File: src/rtl/sum_deskew_if.sv
// Bundles the skewed adder stream going in and the aligned, frame-tagged words coming out.
// The producer side uses the master modport; the deskew block uses the slave modport.
interface sum_deskew_if #(
    parameter int W  = 8,
    parameter int CW = 3
);
    logic [W:0]    s_in;
    logic          in_valid;
    logic          in_first;
    logic [W:0]    out_word;
    logic          out_valid;
    logic [CW-1:0] out_idx;
    logic          out_last;

    modport master (
        output s_in, in_valid, in_first,
        input  out_word, out_valid, out_idx, out_last
    );

    modport slave (
        input  s_in, in_valid, in_first,
        output out_word, out_valid, out_idx, out_last
    );
endinterface

File: src/rtl/sum_deskew.sv
// Realigns the diagonally skewed sum lanes of a bit-sliced adder into parallel result words.
// Each output word is also tagged with its position inside a DCT coefficient frame.
module sum_deskew #(
    parameter int W     = 8,
    parameter int FRAME = 8,
    parameter int CW    = 3
) (
    input  logic         clk,
    input  logic         rst,
    sum_deskew_if.slave  bus
);
    localparam logic [CW-1:0] LAST_IDX = CW'(FRAME - 1);
    localparam logic [CW-1:0] ONE_IDX  = CW'(1);

    logic [W-2:0] tap;

    // Lane i arrives i cycles late, so it needs W-1-i stages to catch up with lane W-1.
    for (genvar i = 0; i <= W - 2; i++) begin : g_lane
        localparam int D = W - 1 - i;
        logic [D-1:0] dly_q;
        logic [D-1:0] dly_d;

        always_comb begin
            dly_d[0] = bus.s_in[i];
            for (int j = 1; j < D; j++) begin
                dly_d[j] = dly_q[j-1];
            end
        end

        always_ff @(posedge clk or posedge rst) begin
            if (rst) begin
                dly_q <= '0;
            end else begin
                dly_q <= dly_d;
            end
        end

        assign tap[i] = dly_q[D-1];
    end

    logic [W-2:0] vld_q, vld_d;
    logic [W-2:0] fst_q, fst_d;

    always_comb begin
        vld_d[0] = bus.in_valid;
        fst_d[0] = bus.in_valid & bus.in_first;
        for (int j = 1; j <= W - 2; j++) begin
            vld_d[j] = vld_q[j-1];
            fst_d[j] = fst_q[j-1];
        end
    end

    always_ff @(posedge clk or posedge rst) begin
        if (rst) begin
            vld_q <= '0;
            fst_q <= '0;
        end else begin
            vld_q <= vld_d;
            fst_q <= fst_d;
        end
    end

    logic          dly_vld;
    logic          dly_fst;
    logic [W:0]    word_q, word_d;
    logic          valid_q, valid_d;
    logic          last_q, last_d;
    logic [CW-1:0] idx_q, idx_d;
    logic [CW-1:0] cnt_q, cnt_d;

    assign dly_vld = vld_q[W-2];
    assign dly_fst = fst_q[W-2];

    // A frame start overrides the wrap, so a short frame never leaks into the next one.
    always_comb begin
        word_d  = {bus.s_in[W], bus.s_in[W-1], tap};
        valid_d = dly_vld;
        idx_d   = idx_q;
        cnt_d   = cnt_q;
        last_d  = 1'b0;
        if (dly_vld) begin
            if (dly_fst) begin
                idx_d = '0;
                cnt_d = ONE_IDX;
            end else begin
                idx_d = cnt_q;
                cnt_d = (cnt_q == LAST_IDX) ? '0 : cnt_q + ONE_IDX;
            end
            last_d = (idx_d == LAST_IDX);
        end
    end

    always_ff @(posedge clk or posedge rst) begin
        if (rst) begin
            word_q  <= '0;
            valid_q <= 1'b0;
            last_q  <= 1'b0;
            idx_q   <= '0;
            cnt_q   <= '0;
        end else begin
            word_q  <= word_d;
            valid_q <= valid_d;
            last_q  <= last_d;
            idx_q   <= idx_d;
            cnt_q   <= cnt_d;
        end
    end

    assign bus.out_word  = word_q;
    assign bus.out_valid = valid_q;
    assign bus.out_idx   = idx_q;
    assign bus.out_last  = last_q;
endmodule

File: src/flat_wrapper.sv
// flat-port wrapper written by rule: the top's interface ports become plain ports
module sum_deskew_flat 
#(
    parameter int W     = 8,
    parameter int FRAME = 8,
    parameter int CW    = 3
)
  (clk, rst, bus_s_in, bus_in_valid, bus_in_first, bus_out_word, bus_out_valid, bus_out_idx, bus_out_last);
  sum_deskew_if #(.W(W), .CW(CW)) bus_i ();
  input  logic clk;
  input  logic rst;
  input wire logic [$bits(bus_i.s_in)-1:0] bus_s_in;
  input wire logic [$bits(bus_i.in_valid)-1:0] bus_in_valid;
  input wire logic [$bits(bus_i.in_first)-1:0] bus_in_first;
  output wire logic [$bits(bus_i.out_word)-1:0] bus_out_word;
  output wire logic [$bits(bus_i.out_valid)-1:0] bus_out_valid;
  output wire logic [$bits(bus_i.out_idx)-1:0] bus_out_idx;
  output wire logic [$bits(bus_i.out_last)-1:0] bus_out_last;
  assign bus_i.s_in = bus_s_in;
  assign bus_i.in_valid = bus_in_valid;
  assign bus_i.in_first = bus_in_first;
  assign bus_out_word = bus_i.out_word;
  assign bus_out_valid = bus_i.out_valid;
  assign bus_out_idx = bus_i.out_idx;
  assign bus_out_last = bus_i.out_last;
  sum_deskew #(.W(W), .FRAME(FRAME), .CW(CW)) u_core (.clk(clk), .rst(rst), .bus(bus_i));
endmodule
File: config.mk
export PLATFORM = ihp-sg13g2
export DESIGN_NAME = sum_deskew_flat
export DESIGN_NICKNAME = d
export VERILOG_FILES = /design/src/rtl/sum_deskew_if.sv /design/src/rtl/sum_deskew.sv /design/src/flat_wrapper.sv
export SDC_FILE = /design/constraint.sdc
export NUM_CORES = 1
export LEC_CHECK = 0
export BUFFER_PORTS_ARGS = -buffer_cell sg13g2_buf_2
export CAP_MARGIN = 20
export CELL_PAD_IN_SITES_DETAIL_PLACEMENT = 0
export CELL_PAD_IN_SITES_GLOBAL_PLACEMENT = 2
export CORE_MARGIN = 20
export CORE_UTILIZATION = 38
export DETAILED_ROUTE_END_ITERATION = 16
export PLACE_DENSITY = 0.74
export SKIP_LAST_GASP = 1
export SLEW_MARGIN = 25
export SYNTH_ARGS = -nofsm -noshare
export SYNTH_HDL_FRONTEND = slang
export SYNTH_SLANG_ARGS = --single-unit
export TNS_END_PERCENT = 5
File: constraint.sdc
create_clock -name clk -period 1.4 [get_ports clk]
set_input_delay 0.21 -clock clk [delete_from_list [all_inputs] [get_ports clk]]
set_output_delay 0.21 -clock clk [all_outputs]
set_load 0.03 [all_outputs]
==> summary.md, run 1 <==
| Metric | Value |
|---|---|
| Initial antenna violation count | 0 |
| Critical path buffers and inverters | 1 |
| Core footprint | 0.00780 mm² |
| RD Place Congestion | 0.551 |
| PD cells | 976 mW/mm² |
| R2r setup slk | 0.63 ns |
| Yosys reg bits | 59 |
| Layout cell share with drive strength beyond 1 | 0.329 |
| Hold path cells | 2 |
| Reg clk slew, reported paths | 0.03 ns |
| Vias in the first global route | 850 |
| Fmax | 1190 MHz |
| Crit path launch type | flop |
| Critical path type | reg -> out |
| Post-Syn Nets | 93 |
| Minimum clock period | 0.839 ns |
| Chip height | 130 µm |
| Max-fanout violation count | 1 |
| Total Nets Final | 159 |
| Syn Area/Cell | 38.7 µm² |
| Count of final hold-check violations | 0 |
| Total congestion overflow | 0 |
| Total setup buffers inserted after CTS | 0 |
| Leak | 269 nW |
| Wl on Metal2 | 2000 µm |
| Inserted Clock Buffers | 17 |
| Post-synthesis sequential area ratio | 0.934 |
| Post_cts resized | 0 |
| DR pass1 iterations | 6 |
| R2R depth | 3 |
| Clock tree buffer depth | 2 |
| Outcome | finished, violations left |
| DR vias | 766 |
| Largest net degree at the start of global routing | 17 |
| Worst Clk Skew | 0.00258 ns |
| Ys Warns | 1 |
| Global-route wire length before repair | 5740 µm |
| Hold buffers post-CTS | 10 |
| Root Driver | buf_4 |
| GRT Resource Usage Total | 0.0339 |
| HP Class | in -> reg |
| Die area | 0.0170 mm² |
| Post-Route WL | 3660 µm |
| Post-synth top area share | 0.934 |
| Count of cell types in the netlist | 13 |
| WL Metal4 | 5 µm |
| Most common cell in the netlist | dfrbpq_1 |
| Max-slew headroom | 0.916 |
| Area contributors post-synth | dfrbpq_1 93%, mux2_2 1.3%, o21ai_1 1.2%, nand2_1 0.70%, nor2b_1 0.59% |
| FF-to-FF End | u_core.cnt_q[2] |
| Endpoints failing setup | 0 |
| Failing checks | max-fanout violations |
| Antenna Nets Post-Route | 0 |
| Worst Path Max Fanout | 2 |
| CTS tree | done |
| IO Port Bufs | 26 |
| IR Drop Worst-Case VDD | 0.00707 V |
| Worst hold endpoint | u_core.fst_q[0] |
| Hold WS | 0.0468 ns |
| RSZ-0062 raised after global routing | false |
| Post-Syn Area | 0.00310 mm² |
| Worst setup EP type | output pin |
| Fillcell total | 414 |
| Residual DRC | 0 |
| CTS sink count | 59 |
| Max-cap violations | 0 |
| Gate Count Post-Synth | 80 |
| Cell Rows | 23 |
| Initial Util | 0.397 |
| Worst Path Required | 1.19 ns |
| Clk Latency, worst-skew pair | 0.32 ns |
| Slew at the pin with the worst max-slew slack | 0.211 ns |
| # diodes | 0 |
| CP max-delay cell | dfrbpq_1 |
| Period utilization | 0.599 |
| Tot Pwr | 3.91 mW |
| Routed Metal3 length | 1660 µm |
| Cell accounting for the most synthesized area | dfrbpq_1 |
| Crit-path cells | buf_2 |
| Ports | 27 |
| Routed len/inst | 24.6 µm |
| Die width | 130 µm |
| Worst Path Arrival | 0.63 ns |
| Hold path start | bus_in_first |
| Most frequent cells after synthesis | 59 x dfrbpq_1, 4 x o21ai_1, 3 x inv_1, 3 x nand2_1 |
| CTS H-tree depth | 4 |
| Setup tns final | 0 ns |
| Detailed placement HPWL | 2460 µm |
| P&R area growth vs syn | 29.4% |
| Vias per cell | 5.14 |
| Kind of cell adding the most delay to the critical path | flip-flops |
| Most used flip-flop cell after synthesis | dfrbpq_1 |
| Slew Limit Fails | 0 |
| Iter 0 DRT Violations | 37 |
| Tapcells | 0 |
| Slowest stage delay, CP | 0.19 ns |
| Reg-to-Reg Start | u_core.vld_q[6] |
==> power by group <==
| group | switching (mW) | internal, mW |
|---|---|---|
| clock network | 0.446 | 0.867 |
| logic | 0.0935 | 0.0830 |
| registers | 0.0412 | 2.38 |
==> cells by family (layout without fill, tap and decap cells) <==
group	count (synthesis)	in the layout	share of synthesized area
AO/OA/AOI/OAI	6	6	0.0182
buffers and inverters	3	72	0.00528
flip-flops	59	59	0.934
multiplexers	2	2	0.0129
AND/OR/NAND/NOR	10	10	0.0299
==> worst max-delay path by stage <==
stage,start,endpoint,cells after the start
2_1_floorplan,rst,u_core.bus.out_idx[0],1
3_3_place_gp,rst,u_core.bus.out_idx[0],4
3_5_place_dp,rst,u_core.cnt_q[1],4
4_1_cts,u_core.bus.out_idx[1],bus_out_idx[1],1
5_1_grt,u_core.bus.out_idx[0],bus_out_idx[0],1
6_report,u_core.bus.out_idx[0],bus_out_idx[0],1
==> registers in the layout, summed over array words and instances, names as in the netlist <==
register / count
u_core.bus.out_idx: 3
u_core.bus.out_word: 9
u_core.g_lane.dly_q: 28
u_core.cnt_q: 3
u_core.vld_q: 7
u_core.fst_q: 7
u_core.bus.out_last: 1
u_core.bus.out_valid: 1
==> metrics by stage <==
step / std cells / setup slack [ns] / utilization / instance area [µm²]
global placement: 117 / 0.523 / 0.439 / 3420
detailed placement: 117 / 0.494 / 0.439 / 3420
finish: 149 / 0.561 / 0.513 / 4000
global route: 149 / 0.508 / 0.513 / 4000
floorplan: 80 / 0.473 / - / 3100
CTS: 149 / 0.546 / 0.513 / 4000
==> metal layers <==
layer | vias to the layer above | GRT usage | part of all wire
Metal1 | 448 | - | -
Metal4 | 0 | 0 | 0.0014
Metal2 | 314 | 0.0838 | 0.55
Metal5 | - | 0 | 0
Metal3 | 4 | 0.0554 | 0.45
==> placed cells by master (no fill, tap or decap), types with 2 or more instances in the layout <==
cell type      Yosys  routed
buf_1              0       9
buf_2              0      27
buf_4              0       2
buf_8              0      16
dfrbpq_1          59      59
dlygate4sd3_1      0      10
inv_1              3       7
mux2_2             2       2
nand2_1            3       3
nor2b_1            2       2
o21ai_1            4       4
==> area by class of cell <==
type	count	area, µm²	area share
inverter	3	18.1	0.00453
clock inverter	5	27.2	0.00680
sequential	59	2890	0.722
multi-input combinational	18	189	0.0471
clock buffer	17	392	0.0979
timing repair buffer	47	488	0.122
No activity file was read; power rests on OpenSTA's default activity.
==> run 2: changes to the inputs <==
--- a/config.mk
+++ b/config.mk
@@ -10,9 +10,9 @@
 export CELL_PAD_IN_SITES_DETAIL_PLACEMENT = 0
 export CELL_PAD_IN_SITES_GLOBAL_PLACEMENT = 2
 export CORE_MARGIN = 20
-export CORE_UTILIZATION = 38
+export CORE_UTILIZATION = 42
 export DETAILED_ROUTE_END_ITERATION = 16
-export PLACE_DENSITY = 0.74
+export PLACE_DENSITY = 0.77
 export SKIP_LAST_GASP = 1
 export SLEW_MARGIN = 25
 export SYNTH_ARGS = -nofsm -noshare
==> constraint.sdc (replaced) <==
create_clock -name clk -period 0.82 [get_ports clk]
set_input_delay 0.123 -clock clk [delete_from_list [all_inputs] [get_ports clk]]
set_output_delay 0.123 -clock clk [all_outputs]
set_load 0.03 [all_outputs]
==> summary.md, run 2 (synthesis gave the netlist of run 1 again) <==
| Metric | Value |
|---|---|
| Residual DRC | 0 (unchanged) |
| Core footprint | 0.00711 mm² (-9.0%) |
| Worst Clk Skew | 0.00397 ns (+0.00138 ns) |
| Root Driver | buf_4 |
| Failing checks | max-fanout violations |
| Max-fanout violation count | 1 (unchanged) |
| Crit path launch type | flop |
| Vias in the first global route | 846 (-0.47%) |
| Routed len/inst | 21.3 µm (-13%) |
| Critical path type | reg -> out |
| Most frequent cells in the layout | 58 x dfrbpq_1, 28 x buf_2, 19 x buf_8, 11 x dlygate4sd3_1, 9 x buf_1 |
| Commonest non-fill, non-tap cell in the layout | dfrbpq_1 |
| CP max-delay cell | dfrbpq_1 |
| Leak | 226 nW (-16%) |
| Clock tree buffer depth | 2 (unchanged) |
| Post-Route WL | 3250 µm (-11%) |
| Worst Path Max Fanout | 2 (unchanged) |
| Slowest stage delay, CP | 0.19 ns (about the same) |
| Worst Setup SP | u_core.bus.out_idx[2] |
| Total congestion overflow | 0 (unchanged) |
| IR Drop Worst-Case VDD | 0.0134 V (+90%) |
| Max-slew headroom | 0.930 (+0.0145) |
| DR vias | 752 (-1.8%) |
| R2r setup slk | 0.09 ns (-0.54 ns) |
| Top reg by flops | u_core.g_lane.dly_q |
| P&R area growth vs syn | 32.2% |
| CTS sink count | 59 (unchanged) |
| Worst Path Required | 0.70 ns (-0.49 ns) |
| Minimum clock period | 0.740 ns |
| Levels on crit path | 1 (unchanged) |
| Cell Rows | 22 (-4.3%) |
| Clk Latency, worst-skew pair | 0.31 ns (about the same) |
| FF-to-FF End | u_core.cnt_q[1] |
| Ports | 27 (unchanged) |
| RD Place Congestion | 0.512 (-7.1%) |
| GRT Resource Usage Total | 0.0314 (-0.00247) |
| Outcome | finished, violations left |
| Die area | 0.0158 mm² (-6.6%) |
| Chip height | 126 µm (-3.4%) |
| Critical path buffers and inverters | 1 (unchanged) |
| Total Nets Final | 163 (+2.5%) |
| Tapcells | 0 (unchanged) |
| Count of final hold-check violations | 0 (unchanged) |
| Worst Path Arrival | 0.62 ns (about the same) |
| Slew at the pin with the worst max-slew slack | 0.175 ns (-0.0364 ns) |
| Vias per cell | 4.92 (-4.4%) |
| R2R depth | 3 (unchanged) |
| IO Port Bufs | 26 (unchanged) |
| PD cells | 1630 mW/mm² (+67%) |
| Kind of cell adding the most delay to the critical path | flip-flops |
| CTS tree | done |
| Total setup buffers inserted after CTS | 0 (unchanged) |
| Min setup slack post-route | 0.0798 ns (-0.481 ns) |
| Reg-to-Reg Start | u_core.vld_q[6] |
| RSZ-0062 raised after global routing | false |
| Layout cell share with drive strength beyond 1 | 0.346 (+0.0175) |
| Largest register FFs | 28 (unchanged) |
| Worst setup path endpoint | bus_out_idx[2] |
| Global-route wire length before repair | 5100 µm (-11%) |
| Setup tns final | 0 ns (unchanged) |
| HP Class | in -> async |
| Period utilization | 0.903 |
| Slew Limit Fails | 0 (unchanged) |
| Initial Util | 0.436 (+0.0390) |
| Antenna Nets Post-Route | 0 (unchanged) |
| CTS H-tree depth | 4 (unchanged) |
| Endpoints failing setup | 0 (unchanged) |
| Largest net degree at the start of global routing | 17 (unchanged) |
| Reg clk slew, reported paths | 0.03 ns (about the same) |
| DR pass1 iterations | 4 (-2) |
| Max-cap violations | 0 (unchanged) |
| Tot Pwr | 6.67 mW (+71%) |
| Inserted Clock Buffers | 17 (unchanged) |
| # diodes | 0 (unchanged) |
| Initial antenna violation count | 0 (unchanged) |
| Detailed placement HPWL | 2270 µm (-7.8%) |
| Worst setup EP type | output pin |
| Fmax | 1350 MHz |
| DP Worst Slack | 0.0444 ns (-0.450 ns) |
| Crit-path cells | buf_2 |
| Iter 0 DRT Violations | 28 (-24%) |
| Die width | 126 µm (-3.4%) |
[run 2: how the worst min path moves through the flow]
stage | from | end | slack [ns] | depth (start not counted)
detailed placement | u_core.g_lane[1].dly_q[5] | u_core.bus.out_word[1] | 0.18 | 0
CTS | rst | u_core.g_lane[1].dly_q[0] | 0.04 | 2
global route | rst | u_core.g_lane[0].dly_q[0] | 0.04 | 2
floorplan | bus_s_in[7] | u_core.bus.out_word[7] | 0.16 | 0
finish | rst | u_core.g_lane[1].dly_q[0] | 0.05 | 2
global placement | u_core.g_lane[2].dly_q[1] | u_core.g_lane[2].dly_q[2] | 0.18 | 0
[run 2: final cells by class]
type                       instances  area [µm²]
fill                             334        3010
sequential                        59        2890
timing repair buffer              51         570
clock buffer                      17         392
multi-input combinational         18         189
clock inverter                     5        27.2
inverter                           3        21.8
[run 2: what timing repair did]
action,4_1_cts,5_1_grt
endpoints found under the hold margin,11,0
hold buffers,11,0
endpoints found under the setup margin,0,2
resized for setup,0,1
[run 2: metrics by stage]
stage / hold WS (ns) / instances / instance area, µm² / util
floorplan: 0.155 / 80 / 3100 / -
global placement: 0.184 / 120 / 3490 / 0.491
global route: 0.0381 / 153 / 4090 / 0.576
CTS: 0.0415 / 153 / 4090 / 0.576
finish: 0.0480 / 153 / 4090 / 0.576
detailed placement: 0.184 / 120 / 3490 / 0.491
[run 2: worst register-to-register path, stage by stage, from the launching register on]
cell	delay, ns
dfrbpq_2	0.22
nor2b_2	0.16
nand2_1	0.11
o21ai_1	0.11
[run 2: layer usage]
layer   global-route usage  wire (µm)  vias to the layer above
Metal1                   -          -                      454
Metal2              0.0773       1890                      298
Metal5                   0          0                        -
Metal3              0.0516       1360                        0
Metal4                   0          0                        0
[run 2: power by group]
group / switching (mW) / internal [mW]
logic: 0.163 / 0.157
registers: 0.0647 / 4.06
clock network: 0.741 / 1.48
==> run 3: changes to the inputs <==
--- a/config.mk
+++ b/config.mk
@@ -5,6 +5,7 @@
 export SDC_FILE = /design/constraint.sdc
 export NUM_CORES = 1
 export LEC_CHECK = 0
+export ABC_AREA = 1
 export BUFFER_PORTS_ARGS = -buffer_cell sg13g2_buf_2
 export CAP_MARGIN = 20
 export CELL_PAD_IN_SITES_DETAIL_PLACEMENT = 0
@@ -12,7 +13,7 @@
 export CORE_MARGIN = 20
 export CORE_UTILIZATION = 42
 export DETAILED_ROUTE_END_ITERATION = 16
-export PLACE_DENSITY = 0.77
+export PLACE_DENSITY = 0.78
 export SKIP_LAST_GASP = 1
 export SLEW_MARGIN = 25
 export SYNTH_ARGS = -nofsm -noshare
==> summary.md, run 3 <==
| Metric | Value |
|---|---|
| Outcome | finished, violations left |
| Failing checks | max-fanout violations |
| Max-fanout violation count | 1 (unchanged) |
| Post_cts resized | 0 (unchanged) |
| FF-to-FF End | u_core.bus.out_idx[1] |
| Die area | 0.0160 mm² (+0.96%) |
| DP Worst Slack | 0.162 ns (+0.117 ns) |
| Minimum clock period | 0.739 ns (-0.00164 ns) |
| Worst setup EP type | output pin |
| Worst Path Required | 0.70 ns (about the same) |
| Inserted Clock Buffers | 17 (unchanged) |
| CTS sink count | 59 (unchanged) |
| Root Driver | buf_4 |
| Critical path type | reg -> out |
| DR pass1 iterations | 2 (-2) |
| R2R depth | 3 (unchanged) |
| Chip height | 126 µm (+0.48%) |
| Crit path launch type | flop |
| Total Nets Final | 167 (+2.5%) |
| IO Port Bufs | 26 (unchanged) |
| Slew at the pin with the worst max-slew slack | 0.199 ns (+0.0240 ns) |
| Largest register FFs | 28 (unchanged) |
| Initial Util | 0.439 (+0.00366) |
| R2r setup slk | 0.15 ns (+0.06 ns) |
| Count of final hold-check violations | 0 (unchanged) |
| Total setup buffers inserted after CTS | 0 (unchanged) |
| CP max-delay cell | dfrbpq_1 |
| Top reg by flops | u_core.g_lane.dly_q |
| Max-slew headroom | 0.921 (-0.00958) |
| PD cells | 1640 mW/mm² (+0.71%) |
| RD Place Congestion | 0.510 (-0.43%) |
| Most frequent cells in the layout | 59 x dfrbpq_1, 30 x buf_2, 17 x buf_8, 11 x inv_1, 11 x dlygate4sd3_1 |
| Hold buffers post-CTS | 11 (unchanged) |
| Tapcells | 0 (unchanged) |
| RSZ-0062 raised after global routing | false |
| Largest net degree at the start of global routing | 17 (unchanged) |
| Vias in the first global route | 841 (-0.59%) |
| CTS tree | done |
| Period utilization | 0.901 (-0.00200) |
| Routed len/inst | 21.5 µm (+0.93%) |
| Worst Clk Skew | 0.00205 ns (-0.00192 ns) |
| Post-synthesis sequential area ratio | 0.921 (-0.0130) |
| Area contributors post-synth | dfrbpq_1 92%, o21ai_1 1.4%, nand2_1 1.4%, inv_1 1.2%, nand3_1 1.2% |
| Most common cell in the netlist | dfrbpq_1 |
| P&R area growth vs syn | 29.8% |
| Ys Warns | 1 (unchanged) |
| Most frequent cells after synthesis | 59 x dfrbpq_1, 7 x inv_1, 6 x nand2_1, 5 x o21ai_1, 4 x nand3_1 |
| Initial antenna violation count | 0 (unchanged) |
| Post-synth top area share | 0.921 (-0.0130) |
| Total congestion overflow | 0 (unchanged) |
| Syn Area/Cell | 35.7 µm² (-7.8%) |
| Min setup slack post-route | 0.0815 ns (+0.00164 ns) |
| Final core occ | 0.570 (-0.00576) |
| Setup tns final | 0 ns (unchanged) |
| Count of cell types in the netlist | 12 (-1) |
| Iter 0 DRT Violations | 17 (-39%) |
| DR vias | 787 (+4.7%) |
| Reg clk slew, reported paths | 0.03 ns (about the same) |
| Cell accounting for the most synthesized area | dfrbpq_1 |
| Residual DRC | 0 (unchanged) |
| Worst Path Arrival | 0.62 ns (about the same) |
| Slowest stage delay, CP | 0.18 ns (about the same) |
| Max-cap violations | 0 (unchanged) |
| Commonest non-fill, non-tap cell in the layout | dfrbpq_1 |
| Die width | 126 µm (+0.48%) |
| Endpoints failing setup | 0 (unchanged) |
| Cell Rows | 22 (unchanged) |
| Post-Syn Area | 0.00314 mm² (+1.4%) |
| Global-route wire length before repair | 5240 µm (+2.8%) |
| Crit-path cells | buf_2 |
| Leak | 228 nW (+0.73%) |
| HP Class | in -> async |
| # diodes | 0 (unchanged) |
| Gate Count Post-Synth | 88 (+10%) |
| Critical path buffers and inverters | 1 (unchanged) |
| Slew Limit Fails | 0 (unchanged) |
| Ports | 27 (unchanged) |
| Worst Path Max Fanout | 2 (unchanged) |
| Core footprint | 0.00715 mm² (+0.56%) |
| Fmax | 1350 MHz (+0.22%) |
| Post-Syn Nets | 101 (+8.6%) |
| Yosys reg bits | 59 (unchanged) |
| GRT Resource Usage Total | 0.0323 (+0.000884) |
| Layout cell share with drive strength beyond 1 | 0.350 (+0.00391) |
| Clk Latency, worst-skew pair | 0.31 ns (about the same) |
| Clock tree buffer depth | 2 (unchanged) |
| Vias per cell | 5.01 (+2.0%) |
| CTS H-tree depth | 4 (unchanged) |
| Antenna Nets Post-Route | 0 (unchanged) |
| Reg-to-Reg Start | u_core.vld_q[6] |
| Most used flip-flop cell after synthesis | dfrbpq_1 |
| Kind of cell adding the most delay to the critical path | flip-flops |
| IR Drop Worst-Case VDD | 0.0136 V (+1.5%) |
| Detailed placement HPWL | 2250 µm (-1.0%) |
| Post-Route WL | 3370 µm (+3.6%) |
==> run 3: cell types whose count changed after synthesis, sizes merged, moves of 2 or more <==
cell / before / now
inv: 3 / 8
mux2: 2 / 0
nand3: 1 / 4
nand2: 3 / 7
nor2b: 3 / 1
==> run 3: how the worst max path moves through the flow <==
stage	start	end	slack (ns)	cells past startpoint
after floorplan	u_core.vld_q[6]	u_core.cnt_q[2]	0.24	5
after global placement	rst	u_core.bus.out_last	0.18	4
after detailed placement	rst	u_core.bus.out_idx[0]	0.16	4
after CTS	u_core.bus.out_idx[0]	bus_out_idx[0]	0.06	1
after global routing	u_core.bus.out_idx[0]	bus_out_idx[0]	0.03	1
final	u_core.bus.out_idx[0]	bus_out_idx[0]	0.08	1
==> run 3: final cells by class <==
class	count	area, µm²
clock inverters	5	27.2
inverters	8	54.4
fillers	346	3070
multi-input cells	20	176
clock buffers	17	392
repair buffers	48	533
flip-flops and latches	59	2890
==> run 3: cell families (layout without fill, tap and decap cells) <==
family                 Yosys count  after routing  share of synthesized area
and+or+nand+nor                 14             14                     0.0387
buffers and inverters            9             78                     0.0231
DFF                             59             59                      0.921
AOI/OAI and AO/OA                6              6                     0.0173
==> run 3: metrics by stage <==
| step | hold slack, ns | cell area, µm² | power, mW | instances |
|---|---|---|---|---|
| floorplan | 0.155 | 3140 | 4.33 | 88 |
| global placement | 0.184 | 3470 | 4.45 | 124 |
| detailed placement | 0.184 | 3470 | 4.46 | 124 |
| CTS | 0.0179 | 4070 | 6.75 | 157 |
| global route | 0.0131 | 4070 | 6.90 | 157 |
| finish | 0.0288 | 4070 | 6.68 | 157 |
==> run 3: layer usage <==
layer | GRT usage | vias to the layer above | wire [µm]
Metal5 | 0 | - | 0
Metal4 | 0 | 0 | 0
Metal3 | 0.0496 | 0 | 1510
Metal2 | 0.0840 | 318 | 1860
Metal1 | - | 469 | -
==> run 3: report_power, final <==
part           total [mW]  internal (mW)  switching (mW)
Clock                2.23           1.48           0.754
Sequential           4.13           4.07          0.0599
Combinational       0.318          0.140           0.179
